==> config.mk <==
export PLATFORM = asap7
export DESIGN_NAME = bram_stream_reader
export DESIGN_NICKNAME = d
export VERILOG_FILES = /design/src/rtl/bram_stream_reader.sv
export SDC_FILE = /design/constraint.sdc
export NUM_CORES = 1
export LEC_CHECK = 0
export ABC_AREA = 1
export BUFFER_PORTS_ARGS = -buffer_cell BUFx2_ASAP7_75t_R
export CAP_MARGIN = 20
export CORE_MARGIN = 1.2
export CORE_UTILIZATION = 58
export CORNER = BC
export CTS_BUF_LIST = BUFx8_ASAP7_75t_R
export CTS_CLUSTER_DIAMETER = 50
export CTS_CLUSTER_SIZE = 20
export DETAILED_ROUTE_END_ITERATION = 10
export GPL_ROUTABILITY_DRIVEN = 0
export PLACE_DENSITY = 0.84
export SLEW_MARGIN = 20
export SYNTH_ARGS = -nofsm -noshare
export SYNTH_HDL_FRONTEND = slang
export SYNTH_SLANG_ARGS = --single-unit
==> constraint.sdc <==
# times in ps, capacitances in fF
create_clock -name rdclk -period 325 [get_ports rdclk]
set_clock_uncertainty 15 [all_clocks]
set_input_delay 32.5 -clock rdclk [delete_from_list [all_inputs] [get_ports rdclk]]
set_output_delay 32.5 -clock rdclk [all_outputs]
set_load 2 [all_outputs]
==> src/rtl/bram_stream_reader.sv <==
// Read-side controller for a simple dual-port block RAM.
// Issues reads for a base/length command and turns the RAM's one-cycle
// registered-address read latency into a valid/ready stream with a last flag.
module bram_stream_reader #(
  parameter int unsigned A_WID = 14,
  parameter int unsigned D_WID = 32
) (
  input  logic             rdclk,
  input  logic             rst,
  input  logic             start,
  input  logic [A_WID-1:0] base_addr,
  input  logic [A_WID:0]   len,
  output logic             busy,
  output logic             done,
  output logic             rd_en,
  output logic [A_WID-1:0] rdaddr,
  input  logic [D_WID-1:0] rddata,
  output logic             m_valid,
  output logic [D_WID-1:0] m_data,
  output logic             m_last,
  input  logic             m_ready
);

  localparam logic [1:0] StIdle  = 2'd0;
  localparam logic [1:0] StRun   = 2'd1;
  localparam logic [1:0] StDrain = 2'd2;

  // Largest transfer: the whole address space once.
  localparam logic [A_WID:0] LenMax = {1'b1, {A_WID{1'b0}}};

  logic [1:0]       state_q, state_d;
  logic [A_WID:0]   remaining_q, remaining_d;
  logic [A_WID-1:0] addr_q, addr_d;
  logic             busy_q, busy_d;
  logic             done_q, done_d;

  // Two-entry output FIFO; inflight marks a read issued last cycle whose data
  // is on rddata now.
  logic [D_WID-1:0] fifo_data_q [2];
  logic [1:0]       fifo_last_q;
  logic             wr_ptr_q, rd_ptr_q;
  logic [1:0]       count_q, count_d;
  logic             inflight_q, inflight_last_q;

  logic             pop, push, accept, issue_last;
  logic [2:0]       occupancy;
  logic [A_WID:0]   len_sat;

  assign m_valid = (count_q != 2'd0);
  assign m_data  = fifo_data_q[rd_ptr_q];
  assign m_last  = m_valid && fifo_last_q[rd_ptr_q];
  assign busy    = busy_q;
  assign done    = done_q;
  assign rdaddr  = addr_q;

  // Read issue: only when the FIFO can absorb the word that will land.
  always_comb begin
    pop        = m_valid && m_ready;
    push       = inflight_q;
    occupancy  = {1'b0, count_q} + {2'b00, inflight_q} - {2'b00, pop};
    rd_en      = (state_q == StRun) && (remaining_q != '0) && (occupancy < 3'd2);
    issue_last = rd_en && (remaining_q == (A_WID+1)'(1));
    accept     = start && (state_q == StIdle);
    len_sat    = (len > LenMax) ? LenMax : len;
    count_d    = count_q + {1'b0, push} - {1'b0, pop};
  end

  // Command FSM next-state, address and remaining-word bookkeeping.
  always_comb begin
    state_d     = state_q;
    remaining_d = remaining_q;
    addr_d      = addr_q;
    done_d      = 1'b0;
    unique case (state_q)
      StIdle: begin
        if (accept) begin
          if (len_sat != '0) begin
            state_d     = StRun;
            remaining_d = len_sat;
            addr_d      = base_addr;
          end else begin
            done_d = 1'b1;
          end
        end
      end
      StRun: begin
        if (rd_en) begin
          remaining_d = remaining_q - (A_WID+1)'(1);
          addr_d      = addr_q + A_WID'(1);
          if (issue_last) state_d = StDrain;
        end
      end
      StDrain: begin
        if (pop && m_last) begin
          state_d = StIdle;
          done_d  = 1'b1;
        end
      end
      default: state_d = StIdle;
    endcase
    busy_d = (state_d != StIdle);
  end

  // Control state registers with synchronous reset.
  always_ff @(posedge rdclk) begin
    if (rst) begin
      state_q         <= StIdle;
      remaining_q     <= '0;
      addr_q          <= '0;
      busy_q          <= 1'b0;
      done_q          <= 1'b0;
      count_q         <= 2'd0;
      wr_ptr_q        <= 1'b0;
      rd_ptr_q        <= 1'b0;
      fifo_last_q     <= 2'b00;
      inflight_q      <= 1'b0;
      inflight_last_q <= 1'b0;
    end else begin
      state_q         <= state_d;
      remaining_q     <= remaining_d;
      addr_q          <= addr_d;
      busy_q          <= busy_d;
      done_q          <= done_d;
      count_q         <= count_d;
      inflight_q      <= rd_en;
      inflight_last_q <= issue_last;
      if (push) begin
        fifo_last_q[wr_ptr_q] <= inflight_last_q;
        wr_ptr_q              <= ~wr_ptr_q;
      end
      if (pop) rd_ptr_q <= ~rd_ptr_q;
    end
  end

  // FIFO payload; no reset needed since m_valid gates its use.
  always_ff @(posedge rdclk) begin
    if (push) fifo_data_q[wr_ptr_q] <= rddata;
  end

endmodule

==> summary.md, run 1 <==
| Metric | Value |
|---|---|
| Outcome | `complete, no violations` |
| Core Util, Final | `71.0%` |
| Post-synth top area cell | `DFFHQNx1` |
| Post-synthesis sequential area ratio | `37.8%` |
| Total global routing track utilization | `9.81%` |
| Syn_area_per_cell | `0.122 um^2` |
| Dominant synthesized flop cell | `DFFHQNx1` |
| Reg power frac | `41.4%` |
| Switching power | `0.000826 W` |
| Cell Area, Synth | `81.9 um^2` |
| Hold crit path type | `in2reg` |
| Clock share of power | `15.3%` |
| Site Rows | `43` |
| Power per cell area | `23200 nW/um^2` |
| Fin Setup TNS | `0 ps` |
| DP HPWL | `1180 um` |
| Post-synth net total | `737` |
| I/O Buffers | `115` |
| Initial DRC count | `190` |
| Top cells by area, synth | `DFFHQNx1 (38%), AO21x1 (13%), NOR2x1 (12%), AND3x1 (5.1%), AOI21x1 (4.7%)` |
| VDD IR-drop max | `6.94 mV` |
| Worst-Skew Late Latency | `43 ps` |
| Clock period minus final worst setup slack | `297 ps` |
| Total Die Area | `204 um^2` |
| Max cap viols | `0` |
| Area Overhead vs Synth | `19.1%` |
| WL M2 | `614 um` |
| Tcrit/Tclk final | `91.3%` |
| Worst Tran Pin Value | `155 ps` |
| Setup CP Type | `reg2reg` |
| Post-CTS sizing | `0` |
| Lkg Pwr | `57.2 nW` |
| Core area | `137 um^2` |
| WL final | `1650 um` |
| Yosys reg bits | `106` |
| Comb power frac | `43.3%` |
| H-tree levels | `3` |
| Overall power | `0.00226 W` |
| Horiz. Die Dim | `14.3 um` |
| WL/cell | `1.80 um` |
| Cell Int Power | `0.00143 W` |
| Fill cells | `688` |
| Async set-or-reset flop fraction in the synthesized netlist | `0%` |
| Clock Sinks | `106` |
| Crit Path Max Fanout | `31` |
| Startpoint Class | `flip-flop` |
| Vias | `6165` |
| Residual DRC | `0` |
| CTS clk-pin slew, worst paths | `17 ps` |
| Initial Utilization | `59.6%` |
| CTS max path bufs | `2` |
| GR Overflow Total | `0` |
| Sw frac | `36.6%` |
| Largest net degree at the start of global routing | `65` |
| Cell count after synthesis | `672` |
| CP Data Arrival Time | `316 ps` |
| Setup bufs post-CTS | `0` |
| Routed wl M3 | `822 um` |
| Top Ports | `116` |
| Final nets | `892` |
| Number of routed nets with antenna violations | `0` |
| Finish-stage setup viols | `0` |
| RSZ-0062 raised after global routing | `no` |
| Vias in the first global route | `5940` |
| Synth Warn # | `1` |
| M4 routed WL | `144 um` |
| Hold depth | `3` |
| Hold Vio Cnt, Final | `0` |
| Root Driver | `BUFx8` |
| First drt pass iteration count | `4` |
| FMAX | `3370 MHz` |
| Height of the chip | `14.3 um` |
| Setup crit end kind | `flip-flop` |
| R2R depth | `10` |
| Max transition margin | `51.5%` |
| CTS tree | `done` |
| CTS buffer count | `9` |
| Req. time, crit path | `344 ps` |
| Top cell type's share of synthesized area | `37.8%` |
| Antenna Cells | `0` |
| Ratio of cells with drive above 1 in the final layout | `33.7%` |
| First-pass GRT wire length | `2710 um` |
| Post-synthesis cell type count | `31` |
| Final Slew Violations | `0` |
| Vias/cell | `6.72` |
worst paths after layout:
kind,end,slack (ps),start
worst max-delay path,remaining_q[8],28,remaining_q[1]
worst min register to register,rdaddr[4],28,rdaddr[4]
worst max register to register,remaining_q[8],28,remaining_q[1]
worst min-delay path,fifo_data_q[1][2],0.6,rddata[2]
placed cells by master, fill, tap and decap left out, types with 4 or more instances in the layout:
| cell type | Yosys | routed |
|---|---|---|
| BUFx2 | 38 | 178 |
| AO21x1 | 120 | 120 |
| NOR2x1 | 109 | 108 |
| DFFHQNx1 | 106 | 105 |
| INVx1 | 73 | 73 |
| AND3x1 | 48 | 48 |
| AOI21x1 | 33 | 33 |
| NAND2x1 | 24 | 24 |
| AND2x2 | 23 | 23 |
| OA21x2 | 22 | 22 |
| OAI21x1 | 14 | 14 |
| BUFx8 | 0 | 9 |
| XOR2x2 | 8 | 8 |
| NAND3x1 | 7 | 7 |
| BUFx3 | 0 | 7 |
| AOI211x1 | 6 | 6 |
| NOR2x2 | 4 | 5 |
| AND4x1 | 5 | 5 |
| NAND2x2 | 4 | 4 |
| XNOR2x2 | 4 | 4 |
kinds of logic (layout without fill, tap and decap cells):
kind of cell           count (synthesis)  in the layout  share of synthesized area (%)
buffers and inverters                118            278                           8.58
XOR/XNOR                              14             14                           2.78
AND/OR/NAND/NOR                      232            232                           26.4
flip-flops                           106            106                           37.8
AO/OA/AOI/OAI                        202            202                           24.5
sequential cells by signal, summed over array words and instances (netlist names), named ones only:
| register | cells |
|---|---|
| fifo_data_q | 64 |
| remaining_q | 15 |
| rdaddr | 14 |
| count_q | 2 |
| fifo_last_q | 2 |
| state_q | 2 |
| busy | 1 |
| done | 1 |
| inflight_last_q | 1 |
| inflight_q | 1 |
| rd_ptr_q | 1 |
| wr_ptr_q | 1 |
worst max-delay path, cell delays in order (launching register included):
cell and delay, ps:
DFFHQNx1 46, NAND2x1 22, NOR2x1 27, NAND2x1 25
OAI21x1 10, AOI21x1 18, NAND2x2 16, NAND2x2 28
INVx5 29, AO21x2 31, NOR2x2 7
cell usage after synthesis (2+ instances only):
master and instances:
AOI211x1 6, BUFx4f 2, DFFHQNx1 106, NOR2x2 4, BUFx2 38, AO21x2 3, OA211x2 2, NAND3x1 7
OR4x1 2, AO21x1 120, AND4x1 5, NAND2x1 24, XNOR2x2 4, BUFx12f 2, AND3x1 48, OR2x2 3
OAI21x1 14, INVx1 73, OA21x2 22, XOR2x2 8, AND2x2 23, XOR2x1 2, NAND2x2 4, NOR3x1 3
AOI21x1 33, NOR2x1 109
power by group through the flow:
| stage | clock network [W] | registers [W] | logic (W) |
|---|---|---|---|
| global placement | 0 | 0.000950 | 0.000945 |
| floorplan | 0 | 0.000926 | 0.000801 |
| global route | 0.000362 | 0.000945 | 0.00102 |
| detailed placement | 0 | 0.000955 | 0.000959 |
| CTS | 0.000350 | 0.000936 | 0.000979 |
| finish | 0.000347 | 0.000936 | 0.000978 |
area by class of cell:
cell class | instances | area, um^2 | share of cell area [%]
clock inverter | 7 | 1.25 | 1.29
timing repair buffer | 187 | 13.9 | 14.2
tap | 86 | 2.51 | 2.57
multi-input combinational | 448 | 44.0 | 45.1
inverter | 75 | 3.35 | 3.44
clock buffer | 9 | 1.57 | 1.62
sequential | 106 | 30.9 | 31.7
layer usage:
layer | up-vias | global-route usage (%) | share of wire (%)
M1 | 2492 | - | -
M2 | 3207 | 21.3 | 37
M7 | - | 0 | 0
M6 | 0 | 0 | 0
M3 | 380 | 20.4 | 50
M5 | 0 | 3.60 | 4.3
M4 | 86 | 2.19 | 8.7
timing repair:
item | CTS | global route
hold buffers | 60 | 3
endpoints found under the setup margin | 0 | 0
endpoints found under the hold margin | 69 | 3
per-stage QoR:
step | std cells | hold WS, ps | instance area, um^2 | setup slack [ps]
finish | 918 | 0.580 | 97.5 | 28.1
global route | 918 | 0.110 | 97.5 | 18.1
detailed placement | 839 | 26.9 | 90.1 | 31.8
CTS | 915 | 0.0216 | 97.3 | 33.5
floorplan | 672 | 21.1 | 81.9 | 61.6
global placement | 839 | 26.3 | 90.1 | 38.1
Note: power is estimated with default switching activity, not from simulation.
==> run 2, diff against run 1 <==
--- a/config.mk
+++ b/config.mk
@@ -6,17 +6,17 @@
 export NUM_CORES = 1
 export LEC_CHECK = 0
 export ABC_AREA = 1
-export BUFFER_PORTS_ARGS = -buffer_cell BUFx2_ASAP7_75t_R
 export CAP_MARGIN = 20
 export CORE_MARGIN = 1.2
-export CORE_UTILIZATION = 58
+export CORE_UTILIZATION = 60
 export CORNER = BC
 export CTS_BUF_LIST = BUFx8_ASAP7_75t_R
 export CTS_CLUSTER_DIAMETER = 50
 export CTS_CLUSTER_SIZE = 20
 export DETAILED_ROUTE_END_ITERATION = 10
+export DONT_BUFFER_PORTS = 1
 export GPL_ROUTABILITY_DRIVEN = 0
-export PLACE_DENSITY = 0.84
+export PLACE_DENSITY = 0.78
 export SLEW_MARGIN = 20
 export SYNTH_ARGS = -nofsm -noshare
 export SYNTH_HDL_FRONTEND = slang
==> summary.md, run 2 (synthesis gave the netlist of run 1 again) <==
| Metric | Value |
|---|---|
| Tcrit/Tclk final | `88.6% (-2.7 points)` |
| Power per cell area | `23300 nW/um^2 (+0.65%)` |
| WL/cell | `1.88 um (+4.6%)` |
| GR Overflow Total | `0 (unchanged)` |
| Hold Vio Cnt, Final | `1 (+1)` |
| Ratio of cells with drive above 1 in the final layout | `29.4% (-4.2 points)` |
| Horiz. Die Dim | `14.1 um (-1.4%)` |
| Vias in the first global route | `5889 (-0.86%)` |
| Multi-input combinational cell area | `44.0 um^2 (unchanged)` |
| WL final | `1630 um (-1.3%)` |
| Reg area | `30.9 um^2 (unchanged)` |
| CTS buffer count | `9 (unchanged)` |
| Setup crit end kind | `flip-flop` |
| CTS tree | `done` |
| Largest net degree at the start of global routing | `49 (-25%)` |
| Site Rows | `42 (-2.3%)` |
| DP HPWL | `1090 um (-7.6%)` |
| Area Overhead vs Synth | `13.9%` |
| Top Ports | `116 (unchanged)` |
| Total Die Area | `198 um^2 (-2.8%)` |
| Core area | `132 um^2 (-4.1%)` |
| Hold_ws | `-0.0220 ps (-0.602 ps)` |
| R2R depth | `10 (unchanged)` |
| Reg with most FFs | `fifo_data_q` |
| Total global routing track utilization | `10.3% (+0.52 points)` |
| Failing checks | `hold timing` |
| Hold depth | `4 (+1)` |
| Reg power frac | `43.0% (+1.6 points)` |
| Initial Utilization | `62.2% (+2.6 points)` |
| Initial DRC count | `100 (-47%)` |
| Max reg flops | `64 (unchanged)` |
| Lkg Pwr | `55.2 nW (-3.5%)` |
| Setup CP Type | `reg2reg` |
| RSZ-0062 raised after global routing | `no` |
| Leading cell type in the layout, fill and taps excluded | `BUFx2` |
| Fill cells | `606 (-12%)` |
| I/O Buffers | `0 (-100%)` |
| Comb power frac | `41.9% (-1.4 points)` |
| Outcome | `finished, violations left` |
| CP Data Arrival Time | `308 ps (-7 ps)` |
| FMAX | `3470 MHz (+3.1%)` |
| Residual DRC | `0 (unchanged)` |
| Sw frac | `36.2% (-0.36 points)` |
| CTS clk-pin slew, worst paths | `17 ps (about the same)` |
| Hold crit path type | `in2reg` |
| Final nets | `842 (-5.6%)` |
| Height of the chip | `14.1 um (-1.4%)` |
| Clock period minus final worst setup slack | `288 ps (-8.91 ps)` |
| Startpoint Class | `flip-flop` |
| Clock share of power | `15.1% (-0.2 points)` |
| First drt pass iteration count | `4 (unchanged)` |
| H-tree levels | `3 (unchanged)` |
| CTS max path bufs | `2 (unchanged)` |
| Final Slew Violations | `0 (unchanged)` |
| Antenna Cells | `0 (unchanged)` |
| Vias | `5977 (-3.0%)` |
| Clock Sinks | `106 (unchanged)` |
| First-pass GRT wire length | `2690 um (-0.55%)` |
| Number of routed nets with antenna violations | `0 (unchanged)` |
| Max transition margin | `58.4% (+6.9 points)` |
| Max cap viols | `0 (unchanged)` |
| Vias/cell | `6.90 (+2.8%)` |
| Fin Setup TNS | `0 ps (unchanged)` |
| Cell Int Power | `0.00139 W (-3.2%)` |
| Commonest non-fill, non-tap cells in the layout | `BUFx2 (127), AO21x1 (120), NOR2x1 (108)` |
| Crit Path Max Fanout | `31 (unchanged)` |
| Post-CTS sizing | `0 (unchanged)` |
| Root Driver | `BUFx8` |
| Finish-stage setup viols | `0 (unchanged)` |
| VDD IR-drop max | `8.22 mV (+18%)` |
| Core Util, Final | `70.8% (-0.16 points)` |
| Worst Tran Pin Value | `133 ps (-22.0 ps)` |
| Worst-Skew Late Latency | `43 ps (about the same)` |
| Switching power | `0.000788 W (-4.6%)` |
| Req. time, crit path | `346 ps (+2 ps)` |
## run 2: final cells by class
class                      instances  area share (%)
tap                               84            2.63
sequential                       106            33.2
clock inverter                     6           0.531
timing repair buffer             137            11.1
clock buffer                      10            1.88
multi-input combinational        448            47.2
inverter                          75            3.60
## run 2: worst max-delay path, stage by stage (launching register included)
cell      delay [ps]
DFFHQNx1          53
NAND2x2           22
NAND2x2           15
XOR2x1            24
NOR2x2            14
XOR2x1            26
NAND2x2           15
NAND2x2           20
INVx5             19
AO21x2            33
NOR2x2             7
## run 2: power groups by stage
stage,registers (W),logic (W),clock network (W)
3_3_place_gp,0.000950,0.000804,0
3_5_place_dp,0.000953,0.000815,0
6_report,0.000936,0.000912,0.000329
2_1_floorplan,0.000926,0.000801,0
5_1_grt,0.000946,0.000956,0.000343
4_1_cts,0.000935,0.000910,0.000331
## run 2: path summary, 6_finish.rpt
check	end	slack, ps	start
min reg2reg	rdaddr[3]	28	rdaddr[3]
max reg2reg	remaining_q[13]	37	count_q[0]
max	remaining_q[13]	37	count_q[0]
min	remaining_q[11]	-0.02	len[11]
## run 2: per-stage QoR
stage / instances / total power (W) / setup WS (ps) / cell area, um^2
after CTS: 866 / 0.00218 / 42.7 / 93.3
after global placement: 723 / 0.00175 / 47.7 / 81.8
after global routing: 866 / 0.00225 / 27.6 / 93.3
after detailed placement: 723 / 0.00177 / 39.9 / 81.8
after floorplan: 672 / 0.00173 / 61.6 / 81.9
final: 866 / 0.00218 / 37.1 / 93.3
## run 2: what timing repair did
action / in CTS / in global routing
setup buffers: 0 / 0
hold buffers: 127 / 0
hold endpoints to repair: 100 / 0
## run 2: routing by layer
| metal | vias up | wire length [um] | track usage [%] |
|---|---|---|---|
| M1 | 2393 | - | - |
| M7 | - | 0 | 0 |
| M4 | 71 | 166 | 3.22 |
| M2 | 3160 | 565 | 21.4 |
| M3 | 353 | 827 | 22.0 |
| M5 | 0 | 71 | 3.60 |
| M6 | 0 | 0 | 0 |
